File: config.mk
export PLATFORM = ihp-sg13g2
export DESIGN_NAME = uart_rx_oversampler
export DESIGN_NICKNAME = d
export VERILOG_FILES = /design/src/rtl/uart_rx_oversampler.sv
export SDC_FILE = /design/constraint.sdc
export NUM_CORES = 1
export LEC_CHECK = 0
export ABC_AREA = 1
export BUFFER_PORTS_ARGS = -buffer_cell sg13g2_buf_2
export CORE_ASPECT_RATIO = 1.1
export CORE_MARGIN = 22
export CORE_UTILIZATION = 50
export CTS_BUF_LIST = sg13g2_buf_8
export DETAILED_ROUTE_END_ITERATION = 12
export HOLD_SLACK_MARGIN = 0.06
export PLACE_DENSITY = 0.78
export SLEW_MARGIN = 20
export SYNTH_ARGS = -nofsm -noshare
export SYNTH_HDL_FRONTEND = slang
export SYNTH_SLANG_ARGS = --single-unit
File: constraint.sdc
create_clock -name clk -period 1.05 [get_ports clk]
set_clock_uncertainty 0.05 [all_clocks]
set_input_delay 0.21 -clock clk [delete_from_list [all_inputs] [get_ports clk]]
set_output_delay 0.21 -clock clk [all_outputs]
set_load 0.02 [all_outputs]
File: src/rtl/uart_rx_oversampler.sv
`timescale 1ns/1ps
// UART receive front end: 2-flop pin synchroniser, 16x oversampling tick, mid-bit sampling FSM.
// Outputs are registered one-cycle pulses; optional even parity bit enabled by `define UART_RX_PARITY_EN.
module uart_rx_oversampler #(
    parameter int CLK_FREQ = 50_000_000,
    parameter int BAUD     = 9600,
    parameter int DBIT     = 8,
    parameter int SB_TICK  = 16
) (
    input  logic       clk,
    input  logic       reset,
    input  logic       i_Rx,
    output logic [7:0] dout,
    output logic       Rx_done_tick,
    output logic       frame_err,
    output logic       parity_err,
    output logic       busy
);

    localparam int DIV = CLK_FREQ / (BAUD * 16);
    localparam int DW  = (DIV > 2) ? $clog2(DIV) : 1;
    localparam logic [DW-1:0] DIV_LAST = DW'(DIV - 1);
    localparam logic [4:0]    SB_LAST  = 5'(SB_TICK - 1);
    localparam logic [2:0]    N_LAST   = 3'(DBIT - 1);

    typedef enum logic [2:0] {
        IDLE,
        START,
        DATA,
`ifdef UART_RX_PARITY_EN
        PARITY,
`endif
        STOP
    } state_t;

    logic          sync1_q;
    logic          rx_s_q;
    logic          prev_q;
    logic [DW-1:0] div_q;
    logic [DW-1:0] div_d;
    logic          tick;
    state_t        state_q;
    logic [4:0]    s_q;
    logic [2:0]    n_q;
    logic [7:0]    b_q;
    logic [7:0]    b_aligned;
    logic [7:0]    dout_q;
    logic          done_q;
    logic          ferr_q;

    // Synchroniser presets to the idle level so reset never looks like a start edge.
    always_ff @(posedge clk) begin
        if (reset) begin
            sync1_q <= 1'b1;
            rx_s_q  <= 1'b1;
            prev_q  <= 1'b1;
        end else begin
            sync1_q <= i_Rx;
            rx_s_q  <= sync1_q;
            prev_q  <= rx_s_q;
        end
    end

    assign tick = (div_q == DIV_LAST);

    always_comb begin
        div_d = tick ? '0 : div_q + DW'(1);
    end

    always_ff @(posedge clk) begin
        if (reset) begin
            div_q <= '0;
        end else begin
            div_q <= div_d;
        end
    end

    // Data arrives LSB first into the MSB, so a short word sits in the top DBIT bits.
    assign b_aligned = b_q >> (8 - DBIT);

`ifdef UART_RX_PARITY_EN
    logic par_pend_q;
    logic perr_q;
`endif

    always_ff @(posedge clk) begin
        if (reset) begin
            state_q    <= IDLE;
            s_q        <= '0;
            n_q        <= '0;
            b_q        <= '0;
            dout_q     <= '0;
            done_q     <= 1'b0;
            ferr_q     <= 1'b0;
`ifdef UART_RX_PARITY_EN
            par_pend_q <= 1'b0;
            perr_q     <= 1'b0;
`endif
        end else begin
            done_q <= 1'b0;
            ferr_q <= 1'b0;
`ifdef UART_RX_PARITY_EN
            perr_q <= 1'b0;
`endif
            case (state_q)
                IDLE: begin
                    if (prev_q && !rx_s_q) begin
                        state_q <= START;
                        s_q     <= '0;
                    end
                end
                START: begin
                    if (tick) begin
                        if (s_q == 5'd7) begin
                            if (!rx_s_q) begin
                                state_q <= DATA;
                                s_q     <= '0;
                                n_q     <= '0;
                            end else begin
                                state_q <= IDLE;
                            end
                        end else begin
                            s_q <= s_q + 5'd1;
                        end
                    end
                end
                DATA: begin
                    if (tick) begin
                        if (s_q == 5'd15) begin
                            b_q <= {rx_s_q, b_q[7:1]};
                            s_q <= '0;
                            if (n_q == N_LAST) begin
`ifdef UART_RX_PARITY_EN
                                state_q <= PARITY;
`else
                                state_q <= STOP;
`endif
                            end else begin
                                n_q <= n_q + 3'd1;
                            end
                        end else begin
                            s_q <= s_q + 5'd1;
                        end
                    end
                end
`ifdef UART_RX_PARITY_EN
                PARITY: begin
                    if (tick) begin
                        if (s_q == 5'd15) begin
                            par_pend_q <= (rx_s_q != ^b_aligned);
                            s_q        <= '0;
                            state_q    <= STOP;
                        end else begin
                            s_q <= s_q + 5'd1;
                        end
                    end
                end
`endif
                STOP: begin
                    if (tick) begin
                        if (s_q == SB_LAST) begin
                            dout_q  <= b_aligned;
                            done_q  <= rx_s_q;
                            ferr_q  <= !rx_s_q;
`ifdef UART_RX_PARITY_EN
                            perr_q     <= par_pend_q;
                            par_pend_q <= 1'b0;
`endif
                            state_q <= IDLE;
                        end else begin
                            s_q <= s_q + 5'd1;
                        end
                    end
                end
                default: state_q <= IDLE;
            endcase
        end
    end

    assign dout         = dout_q;
    assign Rx_done_tick = done_q;
    assign frame_err    = ferr_q;
    assign busy         = (state_q != IDLE);
`ifdef UART_RX_PARITY_EN
    assign parity_err   = perr_q;
`else
    assign parity_err   = 1'b0;
`endif

endmodule
==> results_dict.tcl, run 1 <==
set metrics [dict create \
    fin_ws_ns -0.0666 \
    instances_no_fill 365 \
    fin_nets 370 \
    vdd_drop_max_uv 5530 \
    first_pass_iters 4 \
    synthTopCellsByArea "dfrbpq_1, nor2_1, o21ai_1" \
    place_hpwl_um 4510 \
    worstPathMaxFanout 3 \
    dieArea_mm2 0.0167 \
    start_kind "register" \
    muxShareOfSynthArea_pct 0 \
    cts-root-buf "buf_8" \
    yosysTopAreaCellShare_pct 54.2 \
    antenna_found_initial 0 \
    synth_warnings 1 \
    grt_overflow 0 \
    rows 23 \
    cp_slowest_stage_delay_ns 0.19 \
    required_ns 1.04 \
    cp_top_family "simple AND/OR/NAND/NOR gates" \
    gp_congestion 0.490 \
    cp_num_buf_inv 4 \
    drv_fanout 0 \
    maxCapViolCount 0 \
    p_leak_nw 157 \
    synth.top_cells.by_count "dfrbpq_1, nor2_1, inv_1" \
    path_class "reg -> reg" \
    tightest_slew_ns 0.153 \
    nWellTaps 0 \
    start_util_pct 51.6 \
    synthCells 237 \
    dp.cells 339 \
    drt-initial-drc-count 69 \
    hp-class "in -> reg" \
    rsz0062_at_grt "yes" \
    grt_pass1_vias 1748 \
    ff2ff_setup_slack_ns -0.07 \
    area_growth_pct 38.2 \
    yosys.area_share.simple_pct 25.3 \
    pin_count 15 \
    cp-end-kind "register" \
    synth_area_mm2 0.00361 \
    yosysMostFrequentCell "dfrbpq_1" \
    violations "negative setup slack" \
    ant_nets 0 \
    outcome "finished with violations" \
    wire_per_inst_um 17.2 \
    cp_slowest_cell "dfrbpq_2" \
    cts_buffer_depth 2 \
    track_usage_pct 5.30 \
    antenna_cells 0 \
    synth-seq-area-share_pct 54.2 \
    core-area_mm2 0.00701 \
    ys_types 26 \
    io_buffers 13 \
    die_w_um 125 \
    finalSetupViolations 33 \
    synthXorXnorAreaFrac_pct 0.402 \
    drc 0 \
    p_per_area_mw_per_mm2 746 \
    hold_buffers 0 \
    final_max_slew_viol_count 0 \
    slew_headroom_pct 93.9 \
    period_share_pct 106 \
    grt_pass1_wl_um 9630 \
    fin_crit_ns 1.12 \
    dieHeight_um 133 \
    crit_chain "buf_1 > buf_8 > nor2b_2 > nand2_2 > nor3_2 > nand2_2 > buf_1 > inv_2 > nor2_2 > nor3_2" \
    cts_buffers 9 \
    power.total_mw 3.73 \
    clk_pin_slew_worst_paths_ns 0.03 \
    tritoncts "built" \
    clock-sinks 40 \
    cp.arrival_ns 1.11 \
    syn_area_per_cell_um2 15.3 \
    tns_ns -1.46 \
    hold_ws_ns 0.146 \
    yosysTopAreaCell "dfrbpq_1" \
    yosys_register_bits 40 \
    vias 1794 \
    htreeDepth 3 \
    synth_comb_area_leader "simple AND/OR/NAND/NOR gates" \
    synth_compound_area_share_pct 12.6 \
    synthFlopType "dfrbpq_1" \
    fmax_ghz 0.896 \
    vias_per_cell 4.92 \
    clk-insertion-delay-late_ns 0.17 \
    hold_violations 0 \
    grt_max_degree 9 \
    layout-drive-gt1-share_pct 29.9 \
    drt-total-wl_um 6270 \
]
sequential cells by signal, summed over array words and instances, names as in the netlist, 2 cells and up:
signal / cells
div_q: 9
b_aligned: 8
dout: 8
s_q: 5
n_q: 3
state_q: 2
worst register-to-register path: cells and delay by family (launching register included):
family | cells | stage delay, ns
AND/OR/NAND/NOR | 6 | 0.47
buffers and inverters | 4 | 0.29
flip-flops | 1 | 0.19
worst paths after layout:
check,from,to,depth (start not counted)
setup / recovery,div_q[2],div_q[7],10
hold / removal,i_Rx,sync1_q,2
setup reg to reg,div_q[2],div_q[7],10
hold reg to reg,sync1_q,rx_s_q,1
cell usage in the layout, fill, tap and decap left out, drive strengths merged:
| cell | netlist | routed |
|---|---|---|
| buf | 6 | 95 |
| nor2 | 41 | 41 |
| tiehi | 1 | 40 |
| dfrbpq | 40 | 40 |
| inv | 35 | 35 |
| nand2 | 30 | 30 |
| o21ai | 22 | 22 |
| a21oi | 22 | 22 |
| nand3 | 12 | 12 |
| nor3 | 12 | 12 |
| nor2b | 7 | 7 |
| nand2b | 3 | 3 |
| nand3b | 1 | 1 |
| nand4 | 1 | 1 |
| a21o | 1 | 1 |
| xnor2 | 1 | 1 |
| and2 | 1 | 1 |
| tielo | 1 | 1 |
metal layers:
layer   wire length (um)  track usage (%)  vias to the layer above
Metal5                 0                0                        -
Metal4               141                0                        0
Metal3              2390             7.46                       23
Metal2              3740             14.7                      766
Metal1                 -                -                     1005
repair_timing:
item	CTS	global route
gates cloned	0	0
endpoints found under the setup margin	30	37
pin swaps	11	18
setup buffers	5	12
resized for setup	24	35
per-stage QoR:
stage	setup slack (ns)	utilization [%]	area [um2]
floorplan	0.0110	-	3900
global placement	-0.0451	62.9	4410
detailed placement	-0.0742	62.9	4410
CTS	-0.0839	67.8	4760
global route	-0.147	71.2	5000
finish	-0.0666	71.2	5000
power breakdown:
part           internal [mW]  switching (mW)
registers               2.15          0.0332
logic                  0.215           0.328
clock network          0.628           0.372
total                   2.99           0.733
cells by family after synthesis:
| group | count (synthesis) |
|---|---|
| other | 2 |
| xor gates and xnor gates | 1 |
| AOI/OAI and AO/OA | 45 |
| and+or+nand+nor | 108 |
| DFF | 40 |
| buffers and inverters | 41 |
final cells by class:
class,count,area (um2)
tie cells,41,298
clock buffers,9,212
multi-input cells,154,1540
flip-flops and latches,40,1970
inverters,35,196
fillers,328,2020
repair buffers,86,778
(Power assumes the default switching activity.)
==> inputs of run 2 (changes only) <==
--- a/config.mk
+++ b/config.mk
@@ -13,7 +13,7 @@
 export CTS_BUF_LIST = sg13g2_buf_8
 export DETAILED_ROUTE_END_ITERATION = 12
 export HOLD_SLACK_MARGIN = 0.06
-export PLACE_DENSITY = 0.78
+export PLACE_DENSITY = 0.75
 export SLEW_MARGIN = 20
 export SYNTH_ARGS = -nofsm -noshare
 export SYNTH_HDL_FRONTEND = slang
==> constraint.sdc (replaced) <==
create_clock -name clk -period 1.2 [get_ports clk]
set_clock_uncertainty 0.05 [all_clocks]
set_input_delay 0.24 -clock clk [delete_from_list [all_inputs] [get_ports clk]]
set_output_delay 0.24 -clock clk [all_outputs]
set_load 0.02 [all_outputs]
==> run 2 against run 1 <==
  * The flow now finishes without violations
  * Critical path depth down 2
  * Highest routed layer unchanged
  * Power down 15%
  * Final cell count down 12%
  * Global-route usage down 0.61 points
  * Critical path type unchanged
  * Routed wire length down 16%
  * First-iteration DRC count up 25%
  * Worst hold slack better by 0.036 ns
  * Clock-buffer cell count unchanged
  * Fmax down 2.5%
==> results_dict.tcl, run 2 (synthesized netlist as in run 1, its figures left out) <==
set metrics [dict create \
    tns_ns 0 \
    vdd_drop_max_uv 12500 \
    cts_buffers 9 \
    required_ns 1.20 \
    gp_congestion 0.485 \
    internal-power_mw 2.56 \
    clk-insertion-delay-late_ns 0.17 \
    finalSetupViolations 0 \
    track_usage_pct 4.68 \
    grt_pass1_vias 1586 \
    place_hpwl_um 3960 \
    hold_violations 0 \
    pwr-share-seq_pct 60.5 \
    mostFrequentLayoutCell "tiehi" \
    cts_buffer_depth 2 \
    rsz0062_at_grt "yes" \
    period_share_pct 95.4 \
    rows 23 \
    wire_per_inst_um 16.4 \
    dieHeight_um 133 \
    fmax_ghz 0.873 \
    io_buffers 13 \
    antenna_found_initial 0 \
    first_pass_iters 4 \
    p_leak_nw 183 \
    cp.arrival_ns 1.14 \
    area_growth_pct 22.9 \
    cts-root-buf "buf_8" \
    drt-total-wl_um 5270 \
    fill_cells 361 \
    drv_fanout 0 \
    htreeDepth 3 \
    tightest_slew_ns 0.211 \
    vias 1611 \
    p_per_area_mw_per_mm2 711 \
    clk_pin_slew_worst_paths_ns 0.03 \
    start_kind "register" \
    combPwrFrac_pct 11.7 \
    drt-initial-drc-count 86 \
    p_sw_share_pct 19.0 \
    drc 0 \
    die_w_um 125 \
    maxCapViolCount 0 \
    slew_headroom_pct 91.6 \
    path_class "reg -> reg" \
    grt_pass1_wl_um 8750 \
    top_register "div_q" \
    outcome "finished, final reports clean" \
    nWellTaps 0 \
    hold_buffers 0 \
    hp-class "in -> reg" \
    dieArea_mm2 0.0167 \
    power.total_mw 3.16 \
    grt_max_degree 9 \
    tritoncts "built" \
    vias_per_cell 5.02 \
    pwr-share-clk_pct 27.9 \
    fin_nets 326 \
    antenna_cells 0 \
    core-area_mm2 0.00701 \
    cp-end-kind "register" \
    worstPathMaxFanout 5 \
    fin_crit_ns 1.15 \
    ant_nets 0 \
    power.switching_mw 0.601 \
    grt_overflow 0 \
    start_util_pct 51.6 \
    layout_common_cells "tiehi, dfrbpq_1, inv_1, nor2_1" \
    layout-drive-gt1-share_pct 18.4 \
    largest_reg_flops 9 \
    final_max_slew_viol_count 0 \
    pin_count 15 \
    clock-sinks 40 \
]
## run 2: cell count changes in the layout (fill, tap and decap cells not counted), moves of 4 or more
cell	previous run	this run
buf_1	50	24
buf_2	28	16
buf_8	14	10
dfrbpq_1	35	39
dfrbpq_2	5	1
nand2_1	15	24
nand2_2	15	6
nor2_1	26	33
nor2_2	15	8
nor3_1	3	9
nor3_2	9	3
## run 2: final cells by class
| class | instances | area [um2] | area share [%] |
|---|---|---|---|
| sequential | 40 | 1960 | 44.2 |
| multi-input combinational | 154 | 1420 | 32.0 |
| timing repair buffer | 42 | 357 | 8.05 |
| tie | 41 | 298 | 6.70 |
| clock buffer | 9 | 212 | 4.78 |
| inverter | 35 | 192 | 4.33 |
## run 2: final timing paths
check / startpoint / end / slack (ns) / cells after the start
min: reset / s_q[4] / 0.18 / 2
max reg2reg: s_q[1] / dout[6] / 0.05 / 8
min reg2reg: sync1_q / rx_s_q / 0.21 / 1
max: s_q[1] / dout[6] / 0.05 / 8
## run 2: what timing repair did
action | CTS | global route
endpoints found under the hold margin | 0 | 0
endpoints found under the setup margin | 0 | 24
resized for setup | 0 | 12
setup buffers | 0 | 10
## run 2: per-stage QoR
stage	utilization, %	hold WS, ns	setup WS [ns]	instance area [um2]	std cells
2_1_floorplan	-	0.203	0.125	3900	276
3_3_place_gp	58.6	0.204	0.0332	4110	302
3_5_place_dp	58.6	0.209	0.0270	4110	302
4_1_cts	61.6	0.178	0.00465	4320	311
5_1_grt	63.4	0.175	-0.0367	4440	321
6_report	63.4	0.182	0.0550	4440	321
## run 2: routing by layer
layer   up-vias  global-route usage, %  part of all wire, %  wire length, um
Metal1      913                      -                    -                -
Metal5        -                      0                    0                0
Metal4        0                      0                  1.6               82
Metal2      685                   12.8                   57             3010
Metal3       13                   6.77                   41             2180
## run 2: worst max-delay path, cell delays in order (launching register included)
cell,delay [ns]
dfrbpq_1,0.19
nand2_2,0.07
nor2b_2,0.09
nand3b_1,0.14
nor2_2,0.10
nand2_2,0.11
buf_2,0.13
o21ai_1,0.11
a21oi_2,0.04
## run 2: power groups by stage
stage	sequential (mW)	clock [mW]	combinational, mW
finish	1.91	0.880	0.368
global route	1.91	0.959	0.414
CTS	1.90	0.908	0.347
detailed placement	1.92	0	0.345
global placement	1.92	0	0.340
floorplan	1.91	0	0.268
==> inputs of run 3 (changes only) <==
--- a/config.mk
+++ b/config.mk
@@ -13,7 +13,7 @@
 export CTS_BUF_LIST = sg13g2_buf_8
 export DETAILED_ROUTE_END_ITERATION = 12
 export HOLD_SLACK_MARGIN = 0.06
-export PLACE_DENSITY = 0.75
+export PLACE_DENSITY = 0.7
 export SLEW_MARGIN = 20
 export SYNTH_ARGS = -nofsm -noshare
 export SYNTH_HDL_FRONTEND = slang
==> constraint.sdc (replaced) <==
create_clock -name clk -period 1.3 [get_ports clk]
set_clock_uncertainty 0.05 [all_clocks]
set_input_delay 0.26 -clock clk [delete_from_list [all_inputs] [get_ports clk]]
set_output_delay 0.26 -clock clk [all_outputs]
set_load 0.02 [all_outputs]
==> run 3 against run 2 <==
  * Sequential power fell by 8%
  * Combinational power is 12% lower
  * Clock power is 6.6% lower
  * Final cell count down 3.1%
  * Cell area fell by 2.7%
  * Routed wire length is 2.5% lower
  * Via count shrank 2.1%
  * Worst hold slack better by 0.020 ns
  * Clock-buffer cell count is the same
  * Power decreased by 8.0%
  * Critical path type unchanged
  * Largest power group unchanged
==> results_dict.tcl, run 3 (synthesized netlist as in run 1, its figures left out) <==
set metrics [dict create \
    outcome "finished, final reports clean" \
    grt_pass1_wl_um 8680 \
    first_pass_iters 4 \
    cp_slowest_cell "dfrbpq_1" \
    wire_per_inst_um 16.5 \
    stdcell_area_mm2 0.00432 \
    fmax_ghz 0.825 \
    cp-end-kind "register" \
    place_area_mm2 0.00406 \
    metal4_length_um 107 \
    track_usage_pct 4.62 \
    area_growth_pct 19.5 \
    crit_top_cell "nand2_1" \
    wl_metal2_um 2810 \
    nWellTaps 0 \
    core-area_mm2 0.00701 \
    drc 0 \
    largest_reg_flops 9 \
    place_hpwl_um 3890 \
    period_share_pct 93.3 \
    die_w_um 125 \
    antenna_found_initial 0 \
    seqCellArea_mm2 0.00196 \
    ant_nets 0 \
    metal3WireLength_um 2220 \
    finalSetupViolations 0 \
    cp.arrival_ns 1.21 \
    layout-drive-gt1-share_pct 16.1 \
    cp_num_buf_inv 1 \
    grt_max_degree 9 \
    p_per_area_mw_per_mm2 672 \
    cts-root-buf "buf_8" \
    fill_cells 384 \
    clk-insertion-delay-late_ns 0.17 \
    maxCapViolCount 0 \
    tightest_slew_ns 0.215 \
    io_buffers 13 \
    start_util_pct 51.6 \
    hp-class "in -> reg" \
    required_ns 1.30 \
    dp.cells 296 \
    vias_per_cell 5.07 \
    path_class "reg -> reg" \
    hold_buffers 0 \
    slew_headroom_pct 91.4 \
    vdd_drop_max_uv 5480 \
    cp_top_family "simple AND/OR/NAND/NOR gates" \
    pin_count 15 \
    dieArea_mm2 0.0167 \
    instances_no_fill 311 \
    rows 23 \
    drv_fanout 0 \
    worstPathMaxFanout 6 \
    multi_input_area_mm2 0.00139 \
    final_max_slew_viol_count 0 \
    vias 1577 \
    htreeDepth 3 \
    dieHeight_um 133 \
    grt_pass1_vias 1590 \
    cts_buffer_depth 2 \
    crit_chain "nand2_2 > nor2b_2 > nand3b_1 > buf_1 > nand2_1 > nand2_1 > nand2_1 > nand3_1 > nand2_1 > nor2_1" \
    p_leak_nw 185 \
    power.total_mw 2.90 \
    fin_crit_ns 1.21 \
    drt-initial-drc-count 71 \
    hold_ws_ns 0.203 \
    cp_slowest_stage_delay_ns 0.19 \
    clock-sinks 40 \
    start_kind "register" \
    cts_buffers 9 \
    antenna_cells 0 \
    fin_nets 316 \
    layout_common_cells "dfrbpq_1, tiehi, nor2_1, inv_1, nand2_1" \
    gp_congestion 0.485 \
    top_register "div_q" \
    drt-total-wl_um 5140 \
    clk_pin_slew_worst_paths_ns 0.03 \
    tritoncts "built" \
    hold_violations 0 \
    grt_overflow 0 \
]
==> run 3: cell types whose count changed in the layout (fill, tap and decap cells not counted) <==
cell and delta:
buf_2 +1, dfrbpq_2 -1, buf_8 -1, nand2_2 -1, dfrbpq_1 +1, a21oi_2 -2, nor2_2 -5, nor2_1 +5
nand2_1 +1, a21oi_1 +2, buf_1 -10
==> run 3: per-layer routing <==
metal | GRT usage, % | vias to the layer above | part of all wire [%]
Metal1 | - | 896 | -
Metal2 | 12.0 | 661 | 55
Metal3 | 7.07 | 20 | 43
Metal4 | 0 | 0 | 2.1
Metal5 | 0 | - | 0
==> run 3: per-stage QoR <==
stage / TNS [ns] / utilization (%) / worst slack, ns
2_1_floorplan: 0 / - / 0.225
3_3_place_gp: 0 / 57.9 / 0.103
3_5_place_dp: 0 / 57.9 / 0.0537
4_1_cts: 0 / 60.9 / 0.0462
5_1_grt: -0.0216 / 61.6 / -0.00945
6_report: 0 / 61.6 / 0.0875
==> run 3: repair_timing <==
action	CTS	global route
setup buffers	0	6
endpoints found under the setup margin	0	7
gates resized for setup	0	1
==> run 3: final cells by class <==
type / instances / share of cell area (%)
flip-flops and latches: 40 / 45.4
multi-input cells: 154 / 32.1
tie cells: 41 / 6.89
repair buffers: 32 / 6.26
clock buffers: 9 / 4.91
inverters: 35 / 4.45
==> run 3: worst paths after layout <==
check,slack [ns],startpoint,cells past startpoint,to
max,0.09,s_q[1],10,n_q[0]
min,0.20,reset,2,s_q[4]
max reg2reg,0.09,s_q[1],10,n_q[0]
min reg2reg,0.22,sync1_q,1,rx_s_q
==> run 3: where the power goes <==
group	switching (mW)	total, mW	internal, mW
logic	0.214	0.324	0.109
clock network	0.314	0.822	0.507
registers	0.0272	1.76	1.73
total	0.556	2.90	2.35
